===== src/rtl/bip_pkg.sv =====
// Shared types for the BIP execution sequencer: run/debug state encodings,
// the halt opcode and the command priority resolver.
package bip_pkg;

  typedef enum logic [2:0] {
    ST_IDLE  = 3'd0,
    ST_RUN   = 3'd1,
    ST_STEP  = 3'd2,
    ST_PAUSE = 3'd3,
    ST_HALT  = 3'd4
  } run_state_e;

  typedef enum logic [1:0] {
    D_IDLE = 2'd0,
    D_READ = 2'd1,
    D_ACK  = 2'd2
  } dbg_state_e;

  localparam logic [4:0] OP_HLT_CODE = 5'b00000;

  typedef struct packed {
    logic clear;
    logic start;
    logic step;
    logic pause;
  } cmd_t;

  // Keep only the highest-priority command: clear > start > step > pause.
  function automatic cmd_t prioritize(cmd_t raw);
    cmd_t res;
    res = 4'b0000;
    if (raw.clear) begin
      res.clear = 1'b1;
    end else if (raw.start) begin
      res.start = 1'b1;
    end else if (raw.step) begin
      res.step = 1'b1;
    end else if (raw.pause) begin
      res.pause = 1'b1;
    end else begin
      res = 4'b0000;
    end
    return res;
  endfunction

endpackage


===== src/rtl/bip_run_ctrl_if.sv =====
// Command, status and debug-read signals between the BIP sequencer and its
// surroundings; the sequencer takes the slave side.
interface bip_run_ctrl_if #(
  parameter int NB_OPCODE = 5,
  parameter int NB_ADDR   = 11,
  parameter int NB_DATA   = 16,
  parameter int NB_CYCLES = 16
);
  logic                 i_start;
  logic                 i_step;
  logic                 i_pause;
  logic                 i_clear;
  logic [NB_OPCODE-1:0] i_opcode;
  logic                 o_cpu_en;
  logic                 o_cpu_clr;
  logic [2:0]           o_state;
  logic [NB_CYCLES-1:0] o_cycles;
  logic                 i_dbg_req;
  logic [NB_ADDR-1:0]   i_dbg_addr;
  logic                 o_dbg_ack;
  logic [NB_DATA-1:0]   o_dbg_data;
  logic                 o_mem_sel;
  logic [NB_ADDR-1:0]   o_mem_addr;
  logic [NB_DATA-1:0]   i_mem_data;

  modport master (
    output i_start, i_step, i_pause, i_clear, i_opcode,
    output i_dbg_req, i_dbg_addr, i_mem_data,
    input  o_cpu_en, o_cpu_clr, o_state, o_cycles,
    input  o_dbg_ack, o_dbg_data, o_mem_sel, o_mem_addr
  );

  modport slave (
    input  i_start, i_step, i_pause, i_clear, i_opcode,
    input  i_dbg_req, i_dbg_addr, i_mem_data,
    output o_cpu_en, o_cpu_clr, o_state, o_cycles,
    output o_dbg_ack, o_dbg_data, o_mem_sel, o_mem_addr
  );

endinterface


===== src/rtl/bip_dbg_port.sv =====
// Debug read port: grants the data-memory read port to the debug requester
// for one cycle and returns the captured word with a one-cycle ack.
module bip_dbg_port
  import bip_pkg::*;
#(
  parameter int NB_ADDR = 11,
  parameter int NB_DATA = 16
) (
  input  logic               clk,
  input  logic               rst,
  input  logic               grant_ok,
  input  logic               req,
  input  logic [NB_ADDR-1:0] addr,
  input  logic [NB_DATA-1:0] mem_data,
  output logic               busy,
  output logic               acking,
  output logic               ack,
  output logic [NB_DATA-1:0] data,
  output logic               mem_sel,
  output logic [NB_ADDR-1:0] mem_addr
);

  dbg_state_e         dstate_r;
  dbg_state_e         dstate_next_s;
  logic               grant_s;
  logic               ack_r;
  logic [NB_DATA-1:0] data_r;
  logic [NB_ADDR-1:0] addr_r;

  assign grant_s = (dstate_r == D_IDLE) && req && grant_ok;

  // State register
  always_ff @(posedge clk or posedge rst) begin
    if (rst) begin
      dstate_r <= D_IDLE;
    end else begin
      dstate_r <= dstate_next_s;
    end
  end

  // Next-state logic
  always_comb begin
    dstate_next_s = D_IDLE;
    case (dstate_r)
      D_IDLE:  dstate_next_s = grant_s ? D_READ : D_IDLE;
      D_READ:  dstate_next_s = D_ACK;
      D_ACK:   dstate_next_s = D_IDLE;
      default: dstate_next_s = D_IDLE;
    endcase
  end

  // Address is held only for the D_READ cycle, so it drops back to zero with the grant.
  always_ff @(posedge clk or posedge rst) begin
    if (rst) begin
      addr_r <= {NB_ADDR{1'b0}};
      ack_r  <= 1'b0;
      data_r <= {NB_DATA{1'b0}};
    end else begin
      addr_r <= grant_s ? addr : {NB_ADDR{1'b0}};
      ack_r  <= (dstate_r == D_READ);
      if (dstate_r == D_READ) begin
        data_r <= mem_data;
      end else begin
        data_r <= data_r;
      end
    end
  end

  // Outputs decoded from the registered debug state
  always_comb begin
    mem_sel = 1'b0;
    busy    = 1'b1;
    acking  = 1'b0;
    case (dstate_r)
      D_IDLE:  busy    = 1'b0;
      D_READ:  mem_sel = 1'b1;
      D_ACK:   acking  = 1'b1;
      default: busy    = 1'b0;
    endcase
  end

  assign ack      = ack_r;
  assign data     = data_r;
  assign mem_addr = addr_r;

endmodule


===== src/rtl/bip_run_ctrl.sv =====
// BIP execution sequencer: run/step/pause/clear control, halt detection,
// executed-instruction counter and data-memory read-port arbitration.
module bip_run_ctrl
  import bip_pkg::*;
#(
  parameter int                   NB_OPCODE = 5,
  parameter int                   NB_ADDR   = 11,
  parameter int                   NB_DATA   = 16,
  parameter int                   NB_CYCLES = 16,
  parameter logic [NB_OPCODE-1:0] OP_HLT    = OP_HLT_CODE
) (
  input logic           i_clk,
  input logic           i_rst,
  bip_run_ctrl_if.slave bus
);

  run_state_e           state_r;
  run_state_e           next_state_s;
  logic                 pend_start_r;
  logic                 pend_step_r;
  logic [NB_CYCLES-1:0] cycles_r;
  logic                 dbg_busy_s;
  logic                 dbg_acking_s;
  logic                 grant_ok_s;
  logic                 is_hlt_s;
  logic                 cpu_en_s;
  logic                 cpu_clr_s;
  cmd_t                 raw_s;
  cmd_t                 cmd_s;

  assign is_hlt_s = (bus.i_opcode == OP_HLT);

  // Start/step are held off while a debug read owns the port and replayed on its ack cycle.
  always_comb begin
    raw_s.clear = bus.i_clear;
    raw_s.pause = bus.i_pause;
    if (dbg_acking_s) begin
      raw_s.start = bus.i_start | pend_start_r;
      raw_s.step  = bus.i_step | pend_step_r;
    end else if (dbg_busy_s) begin
      raw_s.start = 1'b0;
      raw_s.step  = 1'b0;
    end else begin
      raw_s.start = bus.i_start;
      raw_s.step  = bus.i_step;
    end
    cmd_s = prioritize(raw_s);
  end

  // Pending command bits
  always_ff @(posedge i_clk or posedge i_rst) begin
    if (i_rst) begin
      pend_start_r <= 1'b0;
      pend_step_r  <= 1'b0;
    end else if (bus.i_clear) begin
      pend_start_r <= 1'b0;
      pend_step_r  <= 1'b0;
    end else if (dbg_busy_s && !dbg_acking_s) begin
      pend_start_r <= pend_start_r | bus.i_start;
      pend_step_r  <= pend_step_r | bus.i_step;
    end else begin
      pend_start_r <= 1'b0;
      pend_step_r  <= 1'b0;
    end
  end

  // State register
  always_ff @(posedge i_clk or posedge i_rst) begin
    if (i_rst) begin
      state_r <= ST_IDLE;
    end else begin
      state_r <= next_state_s;
    end
  end

  // Next-state logic
  always_comb begin
    next_state_s = state_r;
    if (cmd_s.clear) begin
      next_state_s = ST_IDLE;
    end else begin
      case (state_r)
        ST_IDLE: begin
          if (cmd_s.start) begin
            next_state_s = ST_RUN;
          end else if (cmd_s.step) begin
            next_state_s = ST_STEP;
          end else begin
            next_state_s = ST_IDLE;
          end
        end
        ST_RUN: begin
          if (is_hlt_s) begin
            next_state_s = ST_HALT;
          end else if (cmd_s.pause) begin
            next_state_s = ST_PAUSE;
          end else begin
            next_state_s = ST_RUN;
          end
        end
        ST_STEP: next_state_s = is_hlt_s ? ST_HALT : ST_PAUSE;
        ST_PAUSE: begin
          if (cmd_s.start) begin
            next_state_s = ST_RUN;
          end else if (cmd_s.step) begin
            next_state_s = ST_STEP;
          end else begin
            next_state_s = ST_PAUSE;
          end
        end
        ST_HALT: next_state_s = ST_HALT;
        default: next_state_s = ST_IDLE;
      endcase
    end
  end

  // Output logic; debug grant also refused when this edge starts execution
  always_comb begin
    cpu_en_s   = 1'b0;
    cpu_clr_s  = 1'b0;
    grant_ok_s = 1'b0;
    case (state_r)
      ST_IDLE: begin
        cpu_clr_s  = 1'b1;
        grant_ok_s = 1'b1;
      end
      ST_RUN:   cpu_en_s   = !is_hlt_s;
      ST_STEP:  cpu_en_s   = !is_hlt_s;
      ST_PAUSE: grant_ok_s = 1'b1;
      ST_HALT:  grant_ok_s = 1'b1;
      default:  cpu_clr_s  = 1'b1;
    endcase
    if ((next_state_s == ST_RUN) || (next_state_s == ST_STEP)) begin
      grant_ok_s = 1'b0;
    end else begin
      grant_ok_s = grant_ok_s;
    end
  end

  // Executed-instruction counter, saturating, zeroed in IDLE and on clear
  always_ff @(posedge i_clk or posedge i_rst) begin
    if (i_rst) begin
      cycles_r <= {NB_CYCLES{1'b0}};
    end else if (bus.i_clear || (state_r == ST_IDLE)) begin
      cycles_r <= {NB_CYCLES{1'b0}};
    end else if (cpu_en_s && (cycles_r != {NB_CYCLES{1'b1}})) begin
      cycles_r <= cycles_r + {{(NB_CYCLES-1){1'b0}}, 1'b1};
    end else begin
      cycles_r <= cycles_r;
    end
  end

  bip_dbg_port #(
    .NB_ADDR (NB_ADDR),
    .NB_DATA (NB_DATA)
  ) u_dbg_port (
    .clk      (i_clk),
    .rst      (i_rst),
    .grant_ok (grant_ok_s),
    .req      (bus.i_dbg_req),
    .addr     (bus.i_dbg_addr),
    .mem_data (bus.i_mem_data),
    .busy     (dbg_busy_s),
    .acking   (dbg_acking_s),
    .ack      (bus.o_dbg_ack),
    .data     (bus.o_dbg_data),
    .mem_sel  (bus.o_mem_sel),
    .mem_addr (bus.o_mem_addr)
  );

  assign bus.o_cpu_en  = cpu_en_s;
  assign bus.o_cpu_clr = cpu_clr_s;
  assign bus.o_state   = state_r;
  assign bus.o_cycles  = cycles_r;

endmodule


===== src/flat_wrapper.sv =====
// flat-port wrapper written by rule: the top's interface ports become plain ports
module bip_run_ctrl_flat import bip_pkg::*;
#(
  parameter int                   NB_OPCODE = 5,
  parameter int                   NB_ADDR   = 11,
  parameter int                   NB_DATA   = 16,
  parameter int                   NB_CYCLES = 16,
  parameter logic [NB_OPCODE-1:0] OP_HLT    = OP_HLT_CODE
)
  (i_clk, i_rst, bus_i_start, bus_i_step, bus_i_pause, bus_i_clear, bus_i_opcode, bus_i_dbg_req, bus_i_dbg_addr, bus_i_mem_data, bus_o_cpu_en, bus_o_cpu_clr, bus_o_state, bus_o_cycles, bus_o_dbg_ack, bus_o_dbg_data, bus_o_mem_sel, bus_o_mem_addr);
  bip_run_ctrl_if #(.NB_OPCODE(NB_OPCODE), .NB_ADDR(NB_ADDR), .NB_DATA(NB_DATA), .NB_CYCLES(NB_CYCLES)) bus_i ();
  input logic i_clk;
  input logic i_rst;
  input wire logic [$bits(bus_i.i_start)-1:0] bus_i_start;
  input wire logic [$bits(bus_i.i_step)-1:0] bus_i_step;
  input wire logic [$bits(bus_i.i_pause)-1:0] bus_i_pause;
  input wire logic [$bits(bus_i.i_clear)-1:0] bus_i_clear;
  input wire logic [$bits(bus_i.i_opcode)-1:0] bus_i_opcode;
  input wire logic [$bits(bus_i.i_dbg_req)-1:0] bus_i_dbg_req;
  input wire logic [$bits(bus_i.i_dbg_addr)-1:0] bus_i_dbg_addr;
  input wire logic [$bits(bus_i.i_mem_data)-1:0] bus_i_mem_data;
  output wire logic [$bits(bus_i.o_cpu_en)-1:0] bus_o_cpu_en;
  output wire logic [$bits(bus_i.o_cpu_clr)-1:0] bus_o_cpu_clr;
  output wire logic [$bits(bus_i.o_state)-1:0] bus_o_state;
  output wire logic [$bits(bus_i.o_cycles)-1:0] bus_o_cycles;
  output wire logic [$bits(bus_i.o_dbg_ack)-1:0] bus_o_dbg_ack;
  output wire logic [$bits(bus_i.o_dbg_data)-1:0] bus_o_dbg_data;
  output wire logic [$bits(bus_i.o_mem_sel)-1:0] bus_o_mem_sel;
  output wire logic [$bits(bus_i.o_mem_addr)-1:0] bus_o_mem_addr;
  assign bus_i.i_start = bus_i_start;
  assign bus_i.i_step = bus_i_step;
  assign bus_i.i_pause = bus_i_pause;
  assign bus_i.i_clear = bus_i_clear;
  assign bus_i.i_opcode = bus_i_opcode;
  assign bus_i.i_dbg_req = bus_i_dbg_req;
  assign bus_i.i_dbg_addr = bus_i_dbg_addr;
  assign bus_i.i_mem_data = bus_i_mem_data;
  assign bus_o_cpu_en = bus_i.o_cpu_en;
  assign bus_o_cpu_clr = bus_i.o_cpu_clr;
  assign bus_o_state = bus_i.o_state;
  assign bus_o_cycles = bus_i.o_cycles;
  assign bus_o_dbg_ack = bus_i.o_dbg_ack;
  assign bus_o_dbg_data = bus_i.o_dbg_data;
  assign bus_o_mem_sel = bus_i.o_mem_sel;
  assign bus_o_mem_addr = bus_i.o_mem_addr;
  bip_run_ctrl #(.NB_OPCODE(NB_OPCODE), .NB_ADDR(NB_ADDR), .NB_DATA(NB_DATA), .NB_CYCLES(NB_CYCLES), .OP_HLT(OP_HLT)) u_core (.i_clk(i_clk), .i_rst(i_rst), .bus(bus_i));
endmodule

===== config.mk =====
export PLATFORM = ihp-sg13g2
export DESIGN_NAME = bip_run_ctrl_flat
export DESIGN_NICKNAME = d
export VERILOG_FILES = /design/src/rtl/bip_pkg.sv /design/src/rtl/bip_run_ctrl_if.sv /design/src/rtl/bip_dbg_port.sv /design/src/rtl/bip_run_ctrl.sv /design/src/flat_wrapper.sv
export SDC_FILE = /design/constraint.sdc
export NUM_CORES = 1
export LEC_CHECK = 0
export BUFFER_PORTS_ARGS = -buffer_cell sg13g2_buf_4
export CAP_MARGIN = 40
export CORE_UTILIZATION = 47
export CTS_BUF_LIST = sg13g2_buf_4 sg13g2_buf_8
export DETAILED_ROUTE_END_ITERATION = 6
export PLACE_DENSITY = 0.87
export SETUP_SLACK_MARGIN = 0.2
export SLEW_MARGIN = 10
export SYNTH_ARGS = -nofsm -noshare
export SYNTH_HDL_FRONTEND = slang
export SYNTH_HIERARCHICAL = 1
export SYNTH_SLANG_ARGS = --single-unit

===== constraint.sdc =====
create_clock -name i_clk -period 1.7 [get_ports i_clk]
set_input_delay 0.085 -clock i_clk [delete_from_list [all_inputs] [get_ports i_clk]]
set_output_delay 0.085 -clock i_clk [all_outputs]
set_load 0.03 [all_outputs]

==> metrics.md, run 1 <==
| Metric | Value |
|---|---|
| Run status | finished, final reports clean |
| Slew at the pin with the worst max-slew slack | roughly 0.33 ns |
| IR Drop Worst-Case VDD | between 0.005 and 0.006 V |
| Clock-pin transition on the worst setup and hold timing paths | 0.05 ns |
| I/O pin count | 89 |
| Antenna Cells | 0 |
| Register Area | between 2000 and 2500 µm² |
| Warnings from Yosys | 5 |
| Shortest period the worst path allows | roughly 1.6 ns |
| Number of global-route vias before repair | between 2k and 2.5k |
| Proportion of layout cells with a drive suffix above 1 | between 30% and 40% |
| Library cell occupying the most area in the post-synthesis netlist | sg13g2_dfrbpq_1 |
| Top Layer Used | Metal4 |
| Max cap viols | 0 |
| Number of iterations in the first detailed-routing pass | 4 |
| Die extent in y | 131 µm |
| Area occupied by multi-input gates | 1690 µm² |
| Clock latency on the worst-skew pair | about 0.24 ns |
| Maximum operating frequency | 637 MHz |
| Remaining global-route overflow | 0 |
| Horizontal die dimension | between 100 and 150 µm |
| Tap Count | 0 |
| Number of vias per cell after detailed routing | about 5.6 |
| Most area-consuming cells after synthesis | sg13g2_dfrbpq_1 (57%), sg13g2_mux2_1 (4.2%), sg13g2_xor2_1 (4.0%), sg13g2_mux2_2 (3.7%), sg13g2_nor2_1 (3.5%) |
| Instance area at placement | 5640 µm² |
| Pin count of the biggest net entering global routing | 9 |
| Number of antenna violations at the first check in global routing | 0 |
| Die area | approximately 17000 µm² |
| Core area | between 9000 and 10000 µm² |
| DP Wirelength | between 7000 and 8000 µm |
| Type of origin of the critical path | flip-flop |
| Number of unique standard cell types used by synthesis | 31 |
| Endpoint class of the critical path | flip-flop |
| Layout Skew | a little over 0.005 ns |
| Number of remaining DRC errors | 0 |
| Worst hold path type | in -> reg |
| Nets | around 400 |
| Total of endpoints with negative setup slack in the final report | 0 |
| Clock buffer count from CTS | 9 |
| Register bit total from synthesis | 50 |
| Clk root buf | sg13g2_buf_4 |
| Number of rows created at floorplan | 25 |
| Sum of routed wire segments on Metal2 | ~5300 µm |
| Area added between synthesis and finish | 43.9% |
| Headroom to the max-slew limit | about 87% |
| Post-synth design cell area | 4330 µm² |
| Violation count after the first detailed-routing iteration | between 100 and 150 |
| Most used flip-flop cell after synthesis | sg13g2_dfrbpq_1 |
| Vias after detailed routing | 2060 |
| Sum Neg Setup Slack | 0 ns |
| CTS H-Tree Depth | 3 |
| Fraction of synthesized cell area taken by the top area cell type | 56.6% |
| Hold slack final | 0.0383 ns |
| Unrepaired setup endpoints after global routing | yes |
| Hold Violations, Final | 0 |
| Input/output buffers | 88 |
| TritonCTS clock tree | done |
| Routed Antenna Nets | 0 |
| Sum of routed wire length over all layers | between 9000 and 10000 µm |
| Drt wl/cell | around 26 µm |
| Routed Metal4 length | between 200 and 250 µm |
| Total GRT Usage | 7.60% |
| Net count after synthesis | around 260 |
| Gpl congestion | 0.573 |
| Max-fanout violation count | 0 |
| Metal3 wire len | 3790 µm |
| Fin. max-slew vios | 0 |
| Share of the yosys chip area belonging to registers | a little under three fifths |
| Largest fanout on the critical path | 4 |
| Leakage component of the power | approximately 230 nW |
| Library cell with the highest instance count after synthesis | sg13g2_dfrbpq_1 |
| Synth cell count leaders | sg13g2_dfrbpq_1 (50), sg13g2_inv_1 (22), sg13g2_nor2_1 (21) |
| Number of standard cells after synthesis | between 200 and 250 |
| Post-route cell area | a little over 6000 µm² |
| Cell area power density | ~680 nW/µm² |
| Number of clock sinks | 50 |
| CP arrival | between 1.5 and 2 ns |
| Wire length of the first global-routing pass | 14400 µm |
| Syn_area_per_cell | between 15 and 20 µm² |
| Maximum buffer depth of the clock tree | 2 |
| Effective utilization at floorplan | between 40% and 50% |
| Fill cell total of the finished layout | ~400 |
| Post-route clock period utilization | 92.4% |
| Endpoint required time on the critical path | between 1.5 and 2 ns |
| Crit path kind | reg -> reg |
## report_power, final
group	switching (mW)	total (mW)	internal, mW
Clock	0.257	0.463	0.206
Combinational	0.809	1.64	0.831
Sequential	0.115	2.13	2.02
Total	1.18	4.24	3.05
## stage by stage
stage	util, %	power, mW	instances	setup slack (ns)
global placement	62.5	3.59	320	0.168
CTS	66.7	4.16	354	0.203
floorplan	-	3.17	222	0.0374
finish	68.9	4.24	366	0.129
global route	68.9	4.43	366	0.0236
detailed placement	62.5	3.63	320	0.143
## state kept, by name, indices dropped and copies added (netlist names)
name / flops
u_core/bus.o_state: 3
u_core/u_dbg_port/ack: 1
u_core/u_dbg_port/dstate_r: 1
u_core/pend_start_r: 1
u_core/pend_step_r: 1
u_core/u_dbg_port/mem_addr: 11
u_core/u_dbg_port/data: 16
u_core/bus.o_cycles: 16
## worst max-delay path, cell delays in order (launching register included)
cell and delay [ns]:
sg13g2_dfrbpq_2 0.20, sg13g2_buf_2 0.08, sg13g2_nor2b_2 0.05, sg13g2_or2_2 0.10, sg13g2_nand2b_2 0.09, sg13g2_and4_1 0.15
sg13g2_a22oi_1 0.07, sg13g2_o21ai_1 0.13, sg13g2_buf_1 0.10, sg13g2_buf_1 0.07, sg13g2_buf_1 0.07, sg13g2_buf_1 0.06
sg13g2_buf_1 0.07, sg13g2_buf_1 0.06, sg13g2_buf_1 0.08, sg13g2_and2_1 0.08
## worst paths after layout
| check | startpoint | endpoint | slack (ns) | cells after the start |
|---|---|---|---|---|
| hold / removal | bus_i_step | u_core/pend_step_r | 0.04 | 3 |
| max in group asynchronous | i_rst | u_core/u_dbg_port/data[3] | 1.14 | 4 |
| hold reg to reg | u_core/pend_step_r | u_core/pend_step_r | 0.31 | 2 |
| min in group asynchronous | i_rst | u_core/u_dbg_port/mem_addr[3] | 0.12 | 2 |
| setup reg to reg | u_core/u_dbg_port/ack | u_core/bus.o_state[1] | 0.13 | 15 |
| setup / recovery | u_core/u_dbg_port/ack | u_core/bus.o_state[1] | 0.13 | 15 |
## cells by family after synthesis
family	share of synthesized area, %
AOI/OAI and AO/OA	4.02
and+or+nand+nor	19.6
xor gates and xnor gates	5.03
buffers and inverters	6.84
DFF	56.6
muxes	7.89
## layer usage
| metal | track usage, % | vias up |
|---|---|---|
| Metal3 | 10.6 | 48 |
| Metal4 | 0 | 0 |
| Metal5 | 0 | - |
| Metal2 | 21.2 | 938 |
| Metal1 | - | 1074 |
## cells in the final DEF, fill, tap and decap left out, drive strengths merged, types with 3 or more instances in the layout
cell type,synthesis,final
a21oi,5,5
a22oi,4,4
and2,5,5
and3,4,4
and4,3,3
buf,9,135
dfrbpq,50,50
dlygate4sd3,0,12
inv,22,28
mux2,18,18
nand2,8,8
nand2b,6,6
nand3,10,10
nand4,8,8
nor2,21,21
nor2b,4,4
nor3,15,15
o21ai,5,5
or2,3,3
xnor2,3,3
xor2,12,12
## final cells by class
class                           instances  share of cell area (%)
Multi-Input combinational cell        141                    27.2
Sequential cell                        50                    39.5
Clock inverter                          6                   0.525
Inverter                               22                    1.92
Timing Repair Buffer                  138                    28.7
Clock buffer                            9                    2.10
## timing repair
action                                  in CTS  in global routing
endpoints found under the hold margin        7                  5
setup buffers                               12                  7
endpoints found under the setup margin       8                 22
resized for setup                            2                 14
cloned                                       0                  0
hold buffers                                 7                  5
pin swaps                                    3                  8
Note: power is estimated with default switching activity, not from simulation.
==> run 2: changes to the inputs <==
--- a/config.mk
+++ b/config.mk
@@ -10,6 +10,7 @@
 export CORE_UTILIZATION = 47
 export CTS_BUF_LIST = sg13g2_buf_4 sg13g2_buf_8
 export DETAILED_ROUTE_END_ITERATION = 6
+export HOLD_SLACK_MARGIN = 0.06
 export PLACE_DENSITY = 0.87
 export SETUP_SLACK_MARGIN = 0.2
 export SLEW_MARGIN = 10
==> run 2 against run 1 <==
Against the previous run: critical path depth is 1 lower; final cell count is 4.9% higher; count of clock-buffer cells in the layout stayed put; maximum frequency is 0.33% lower; worst setup slack worse by 0.0052 ns; clock skew is 0.0028 ns higher; clock power is 2% higher; sequential share of layout area is 1.8 points lower; design area is 4.7% higher; first-iteration DRC count is 18% higher; critical endpoint unchanged.
==> metrics.md, run 2 (synthesized netlist as in run 1, its figures left out) <==
| Metric | Value |
|---|---|
| DP Wirelength | 7130 µm (unchanged) |
| Number of clock sinks | 50 (unchanged) |
| Clk root buf | sg13g2_buf_4 |
| Violation count after the first detailed-routing iteration | 161 (+18%) |
| Run status | finished, final reports clean |
| Die extent in y | 131 µm (unchanged) |
| Number of placed instances with taps included | 320 (unchanged) |
| Worst Setup Slack, final | 0.124 ns (-0.00522 ns) |
| Largest stage delay, worst path | 0.38 ns (+0.18 ns) |
| Wire length of the first global-routing pass | 15500 µm (+8.0%) |
| Number of vias per cell after detailed routing | 5.60 (-0.48%) |
| Fill cell total of the finished layout | 381 (-4.5%) |
| Die area | 17100 µm² (unchanged) |
| Critical path buffers and inverters | 9 (+1) |
| Effective utilization at floorplan | 47.9% (unchanged) |
| Endpoint of the most critical register-to-register path | u_core/bus.o_state[1] |
| Number of remaining DRC errors | 0 (unchanged) |
| Area occupied by multi-input gates | 1690 µm² (unchanged) |
| Most common cell after layout, fill and taps aside | sg13g2_buf_4 |
| Layout Skew | 0.00792 ns (+0.00282 ns) |
| Commonest cells after routing, fill and taps aside | sg13g2_buf_4 (97), sg13g2_dfrbpq_1 (45), sg13g2_buf_1 (32), sg13g2_dlygate4sd3_1 (30), sg13g2_inv_1 (28) |
| Clock latency on the worst-skew pair | 0.24 ns (about the same) |
| Standard cell with the maximum stage delay on the critical path | sg13g2_dlygate4sd3_1 |
| Type of origin of the critical path | input pin |
| Sum Neg Setup Slack | 0 ns (unchanged) |
| Unrepaired setup endpoints after global routing | yes |
| Endpoint required time on the critical path | 1.82 ns (about the same) |
| Metal3 wire len | 3880 µm (+2.5%) |
| CP startpoint | bus_i_step |
| Sum of routed wire length over all layers | 10100 µm (+7.8%) |
| Sum of routed wire segments on Metal2 | 5850 µm (+10%) |
| Nets | 419 (+4.5%) |
| Post-layout instance count excluding filler cells | 384 (+4.9%) |
| IR Drop Worst-Case VDD | 0.00634 V (+8.0%) |
| Headroom to the max-slew limit | 86.4% (-0.30 points) |
| Worst setup endpoint | u_core/bus.o_state[1] |
| Slew at the pin with the worst max-slew slack | 0.342 ns (+0.00761 ns) |
| Area added between synthesis and finish | 50.7% |
| Horizontal die dimension | 131 µm (unchanged) |
| I/O pin count | 89 (unchanged) |
| Number of global-route vias before repair | 2187 (+7.1%) |
| Instance area at placement | 5640 µm² (unchanged) |
| Maximum operating frequency | 635 MHz (-0.33%) |
| Input/output buffers | 88 (unchanged) |
| Number of iterations in the first detailed-routing pass | 4 (unchanged) |
| Hold Violations, Final | 0 (unchanged) |
| Proportion of layout cells with a drive suffix above 1 | 35.9% (-1.8 points) |
| Register Area | 2460 µm² (unchanged) |
| Crit path kind | in -> reg |
| Setup slack after placement | 0.143 ns (unchanged) |
| Number of rows created at floorplan | 25 (unchanged) |
| Worst hold path type | in -> reg |
| Post-route cell area | 6520 µm² (+4.7%) |
| Logic depth of the worst setup path including buffers | 14 (-1) |
| Pin count of the biggest net entering global routing | 9 (unchanged) |
| Kind of cell adding the most delay to the critical path | buffers and inverters |
| Largest fanout on the critical path | 3 (-1) |
| Core area | 9030 µm² (unchanged) |
| Critical-path cell list | dlygate4sd3_1 -> buf_4 -> o21ai_1 -> and4_1 -> a22oi_1 -> o21ai_1 -> buf_1 -> buf_1 -> buf_1 -> buf_1 -> buf_1 -> buf_1 -> buf_1 -> and2_1 |
| CTS H-Tree Depth | 3 (unchanged) |
| Number of cells on the worst reg-to-reg path | 14 (-1) |
| Clock-pin transition on the worst setup and hold timing paths | 0.05 ns (about the same) |
| Post-route clock period utilization | 92.7% (+0.31 points) |
| Antenna Cells | 0 (unchanged) |
| Number of antenna violations at the first check in global routing | 0 (unchanged) |
| TritonCTS clock tree | done |
| Drt wl/cell | 26.2 µm (+2.7%) |
| Cell area power density | 658 nW/µm² (-3.3%) |
| Gpl congestion | 0.573 (unchanged) |
| Cell with the most instances on the worst path | sg13g2_buf_1 |
| Max-fanout violation count | 0 (unchanged) |
| Fin. max-slew vios | 0 (unchanged) |
| Tap Count | 0 (unchanged) |
| Maximum buffer depth of the clock tree | 2 (unchanged) |
| Worst setup slack for register-to-register paths | 0.13 ns (about the same) |
| Worst R2R Start | u_core/u_dbg_port/ack |
| Vias after detailed routing | 2151 (+4.4%) |
| CP arrival | 1.69 ns (about the same) |
| Clock buffer count from CTS | 9 (unchanged) |
| Routed Antenna Nets | 0 (unchanged) |
| Total GRT Usage | 8.23% (+0.63 points) |
| Shortest period the worst path allows | 1.58 ns (+0.00521 ns) |
| Routed Metal4 length | 344 µm (+38%) |
| Endpoint class of the critical path | flip-flop |
| Leakage component of the power | 218 nW (-6.1%) |
| Max cap viols | 0 (unchanged) |
| Total of endpoints with negative setup slack in the final report | 0 (unchanged) |
| Remaining global-route overflow | 0 (unchanged) |
## run 2: cell count changes in the layout (fill, tap and decap cells not counted)
cell,change
sg13g2_dlygate4sd3_1,+18
## run 2: final cells by class
| type | instances | area share [%] |
|---|---|---|
| Timing Repair Buffer | 156 | 32.0 |
| Clock buffer | 9 | 2.00 |
| Multi-Input combinational cell | 141 | 26.0 |
| Sequential cell | 50 | 37.7 |
| Clock inverter | 6 | 0.501 |
| Inverter | 22 | 1.84 |
## run 2: routing by layer
layer	track usage (%)	vias to the layer above	part of all wire, %
Metal4	0.496	0	3.4
Metal2	23.1	979	58
Metal3	11.0	61	39
Metal1	-	1111	-
Metal5	0	-	0
## run 2: stage by stage
step | utilization, % | total power [mW] | hold slack, ns
2_1_floorplan | - | 3.17 | 0.141
3_3_place_gp | 62.5 | 3.59 | 0.240
3_5_place_dp | 62.5 | 3.63 | 0.241
4_1_cts | 70.6 | 4.20 | 0.0607
5_1_grt | 72.2 | 4.48 | 0.0706
6_report | 72.2 | 4.29 | 0.0898
## run 2: worst register-to-register path: stages, from the launching register on
cell	delay, ns
sg13g2_dfrbpq_2	0.21
sg13g2_nor2b_2	0.12
sg13g2_or2_2	0.10
sg13g2_nand2b_2	0.09
sg13g2_and4_1	0.15
sg13g2_a22oi_1	0.07
sg13g2_o21ai_1	0.13
sg13g2_buf_1	0.10
sg13g2_buf_1	0.07
sg13g2_buf_1	0.06
sg13g2_buf_1	0.06
sg13g2_buf_1	0.07
sg13g2_buf_1	0.06
sg13g2_buf_1	0.07
sg13g2_and2_1	0.09
## run 2: worst min-delay path by stage
stage	end	slack (ns)	startpoint	cells after the start
finish	u_core/u_dbg_port/mem_addr[9]	0.09	bus_i_dbg_req	4
global route	u_core/u_dbg_port/mem_addr[9]	0.07	bus_i_dbg_req	4
CTS	u_core/u_dbg_port/data[6]	0.06	bus_i_mem_data[6]	2
detailed placement	u_core/u_dbg_port/mem_addr[1]	0.24	bus_i_dbg_addr[1]	3
global placement	u_core/u_dbg_port/mem_addr[1]	0.24	bus_i_dbg_addr[1]	3
floorplan	u_core/bus.o_state[2]	0.14	bus_i_clear	1
## run 2: power by group
group	internal [mW]	total, mW	switching (mW)
Sequential	2.02	2.14	0.119
Combinational	0.857	1.68	0.827
Clock	0.206	0.470	0.264
Total	3.08	4.29	1.21
## run 2: what timing repair did
item / CTS / global route
gates resized for setup: 2 / 14
pin swaps: 3 / 8
hold buffers: 29 / 1
setup endpoints to repair: 8 / 22
cloned: 0 / 0
setup buffers: 12 / 7
hold endpoints to repair: 29 / 1
==> run 3: changes to the inputs <==
--- a/config.mk
+++ b/config.mk
@@ -16,5 +16,4 @@
 export SLEW_MARGIN = 10
 export SYNTH_ARGS = -nofsm -noshare
 export SYNTH_HDL_FRONTEND = slang
-export SYNTH_HIERARCHICAL = 1
 export SYNTH_SLANG_ARGS = --single-unit
==> run 3 against run 2 <==
Against the previous run: via count is 0.42% lower; worst setup slack improved by 0.19 ns; utilization increased by 1.6 points; first-iteration DRC count fell by 21%; clock power down 4%; design area down 2.3%; sequential cell count stayed put; sequential power is essentially flat; count of clock-buffer cells in the layout stayed put; critical path depth is 6 lower; synthesized cell count increased by 5.4%; critical path type is now reg -> reg; critical endpoint is now u_core.u_dbg_port.mem_addr[4]; largest cell class unchanged.
==> metrics.md, run 3 <==
| Metric | Value |
|---|---|
| Run status | finished, final reports clean |
| Slew at the pin with the worst max-slew slack | 0.287 ns (-0.0553 ns) |
| Wire length of the first global-routing pass | 15100 µm (-3.0%) |
| Instance area at placement | 5630 µm² (about the same) |
| Most area-consuming cells after synthesis | sg13g2_dfrbpq_1 (57%), sg13g2_mux2_1 (7.6%), sg13g2_nand2_1 (4.2%), sg13g2_nor2_1 (3.9%), sg13g2_a21oi_1 (3.8%) |
| Most used flip-flop cell after synthesis | sg13g2_dfrbpq_1 |
| Endpoint class of the critical path | flip-flop |
| Sum of routed wire segments on Metal2 | 5400 µm (-7.6%) |
| DP Wirelength | 6940 µm (-2.8%) |
| Nets | 422 (+0.72%) |
| Horizontal die dimension | 130 µm (-0.34%) |
| Routed Antenna Nets | 0 (unchanged) |
| Commonest cells after routing, fill and taps aside | sg13g2_buf_4 (99), sg13g2_dfrbpq_1 (48), sg13g2_dlygate4sd3_1 (30), sg13g2_nand2_1 (25), sg13g2_buf_1 (24) |
| Seq pwr share | 52.3% (+2.5 points) |
| Input/output buffers | 88 (unchanged) |
| Area added between synthesis and finish | 48.6% |
| Total of endpoints with negative setup slack in the final report | 0 (unchanged) |
| CTS H-Tree Depth | 3 (unchanged) |
| Largest fanout on the critical path | 8 (+5) |
| Leakage component of the power | 197 nW (-9.7%) |
| Number of standard cells after synthesis | 234 (+5.4%) |
| CP arrival | 1.49 ns (-0.20 ns) |
| TritonCTS clock tree | done |
| IR Drop Worst-Case VDD | 0.00903 V (+42%) |
| Power share of the combinational group | 36.6% (-2.6 points) |
| Gpl congestion | 0.548 (-4.3%) |
| Shortest period the worst path allows | 1.39 ns (-0.187 ns) |
| Warnings from Yosys | 1 (-4) |
| Effective utilization at floorplan | 49.7% (+1.8 points) |
| Unrepaired setup endpoints after global routing | no |
| Share of the yosys chip area belonging to registers | 57.2% (+0.53 points) |
| Share of total power in the clock network | 11.1% (about the same) |
| Crit path kind | reg -> reg |
| Violation count after the first detailed-routing iteration | 127 (-21%) |
| Number of global-route vias before repair | 2193 (+0.27%) |
| Design Power | 4.08 mW (-5.0%) |
| Total GRT Usage | 7.87% (-0.36 points) |
| Tap Count | 0 (unchanged) |
| Number of iterations in the first detailed-routing pass | 4 (unchanged) |
| Library cell occupying the most area in the post-synthesis netlist | sg13g2_dfrbpq_1 |
| Most common cell after layout, fill and taps aside | sg13g2_buf_4 |
| Hold Violations, Final | 0 (unchanged) |
| Post-route clock period utilization | 81.7% (-11 points) |
| Headroom to the max-slew limit | 88.6% (+2.2 points) |
| Layout Skew | 0.00309 ns (-0.00483 ns) |
| Type of origin of the critical path | flip-flop |
| Metal3 wire len | 4020 µm (+3.6%) |
| Core area | 8620 µm² (-4.5%) |
| Post-route cell area | 6370 µm² (-2.3%) |
| Post-synth design cell area | 4290 µm² (-0.92%) |
| Die extent in y | 130 µm (-0.34%) |
| Internal power consumption | 2.95 mW (-4.1%) |
| Die area | 17000 µm² (-0.68%) |
| Maximum buffer depth of the clock tree | 2 (unchanged) |
| Antenna Cells | 0 (unchanged) |
| Endpoint required time on the critical path | 1.80 ns (-0.02 ns) |
| Power spent charging and discharging nets | 1.12 mW (-7.4%) |
| Clock buffer count from CTS | 9 (unchanged) |
| Worst hold path type | in -> reg |
| Remaining global-route overflow | 0 (unchanged) |
| Library cell with the highest instance count after synthesis | sg13g2_dfrbpq_1 |
| Clock-pin transition on the worst setup and hold timing paths | 0.05 ns (about the same) |
| Net count after synthesis | 273 (+4.6%) |
| I/O pin count | 89 (unchanged) |
| Switching share of power | 27.5% (-0.71 points) |
| Number of rows created at floorplan | 24 (-4.0%) |
| Number of antenna violations at the first check in global routing | 0 (unchanged) |
| Hold slack final | 0.126 ns (+0.0357 ns) |
| Proportion of layout cells with a drive suffix above 1 | 28.4% (-7.5 points) |
| Sum of routed wire length over all layers | 9610 µm (-4.6%) |
| Cell area power density | 640 nW/µm² (-2.8%) |
| Maximum operating frequency | 720 MHz (+14%) |
| Clock latency on the worst-skew pair | 0.23 ns (about the same) |
| Fraction of synthesized cell area taken by the top area cell type | 57.2% (+0.53 points) |
| Drt wl/cell | 24.8 µm (-5.3%) |
| Sum Neg Setup Slack | 0 ns (unchanged) |
| Vias after detailed routing | 2142 (-0.42%) |
| Number of unique standard cell types used by synthesis | 29 (-6.5%) |
| Register bit total from synthesis | 50 (unchanged) |
| Max-fanout violation count | 0 (unchanged) |
| Pin count of the biggest net entering global routing | 9 (unchanged) |
| Clk root buf | sg13g2_buf_4 |
| Max cap viols | 0 (unchanged) |
| Synth cell count leaders | sg13g2_dfrbpq_1 (50), sg13g2_nand2_1 (25), sg13g2_nor2_1 (23) |
| Number of remaining DRC errors | 0 (unchanged) |
| Fin. max-slew vios | 0 (unchanged) |
| Number of vias per cell after detailed routing | 5.53 (-1.2%) |
| Syn_area_per_cell | 18.3 µm² (-6.0%) |
| Number of clock sinks | 50 (unchanged) |
| Routed Metal4 length | 191 µm (-44%) |
run 3: changes by cell type after synthesis, moves of 3 or more:
cell,previous run,this run
sg13g2_inv_1,22,15
sg13g2_nand2_1,8,25
sg13g2_xnor2_1,3,8
sg13g2_and3_1,4,1
sg13g2_nand3_1,10,5
sg13g2_nor3_1,14,11
sg13g2_and4_1,3,0
sg13g2_mux2_1,10,18
sg13g2_buf_1,3,7
sg13g2_mux2_2,8,0
sg13g2_nor2b_1,2,5
sg13g2_buf_8,4,1
sg13g2_a21oi_1,5,18
sg13g2_xor2_1,12,4
run 3: area by class of cell:
class / instances / area, µm²
clock buffers: 9 / 131
clock inverters: 6 / 32.7
fillers: 370 / 2260
inverters: 15 / 81.6
multi-input cells: 159 / 1660
flip-flops and latches: 50 / 2450
repair buffers: 148 / 2010
run 3: layer usage:
| layer | vias to the layer above | part of all wire [%] | global-route usage, % |
|---|---|---|---|
| Metal1 | 1132 | - | - |
| Metal2 | 969 | 56 | 21.3 |
| Metal3 | 41 | 42 | 11.4 |
| Metal4 | 0 | 2.0 | 0 |
| Metal5 | - | 0 | 0 |
run 3: cells by family (layout without fill, tap and decap cells):
kind of cell,after synthesis,count (layout),synth area share [%]
xor+xnor,12,12,4.06
flops,50,50,57.2
simple gates,100,100,20.5
buf+inv,25,178,4.06
compound gates,29,29,6.60
mux,18,18,7.62
run 3: worst paths after layout:
path | from | end | slack, ns | cells after the start
setup / recovery | u_core.bus.o_state[1] | u_core.u_dbg_port.mem_addr[4] | 0.31 | 8
hold / removal | bus_i_opcode[1] | u_core.bus.o_state[2] | 0.13 | 4
setup reg to reg | u_core.bus.o_state[1] | u_core.u_dbg_port.mem_addr[4] | 0.31 | 8
hold reg to reg | u_core.bus.o_cycles[6] | u_core.bus.o_cycles[6] | 0.31 | 2
max in group asynchronous | i_rst | u_core.u_dbg_port.data[7] | 1.10 | 4
min in group asynchronous | i_rst | u_core.u_dbg_port.mem_addr[4] | 0.16 | 2
run 3: critical path, stage by stage, from the launching register on:
cell,delay (ns)
sg13g2_dfrbpq_2,0.22
sg13g2_buf_1,0.12
sg13g2_nor2b_1,0.18
sg13g2_nand2_1,0.10
sg13g2_nand2b_1,0.05
sg13g2_and3_1,0.18
sg13g2_buf_1,0.20
sg13g2_nand2_1,0.11
sg13g2_a21oi_1,0.09
run 3: timing repair:
action | in CTS | in global routing
setup endpoints to repair | 0 | 15
hold endpoints to repair | 31 | 0
gates resized for setup | 0 | 2
setup buffers | 0 | 9
hold buffers | 30 | 0
run 3: through the flow:
step	utilization (%)	setup WS, ns	instances
3_3_place_gp	65.3	0.281	333
4_1_cts	72.9	0.227	378
6_report	73.8	0.312	387
5_1_grt	73.8	0.180	387
2_1_floorplan	-	0.136	234
3_5_place_dp	65.3	0.212	333
run 3: power by group through the flow:
| stage | combinational (mW) | sequential, mW | clock, mW |
|---|---|---|---|
| floorplan | 0.568 | 2.37 | 0 |
| global placement | 1.33 | 2.14 | 0 |
| detailed placement | 1.36 | 2.14 | 0 |
| CTS | 1.40 | 2.13 | 0.468 |
| global route | 1.60 | 2.16 | 0.501 |
| finish | 1.49 | 2.13 | 0.452 |
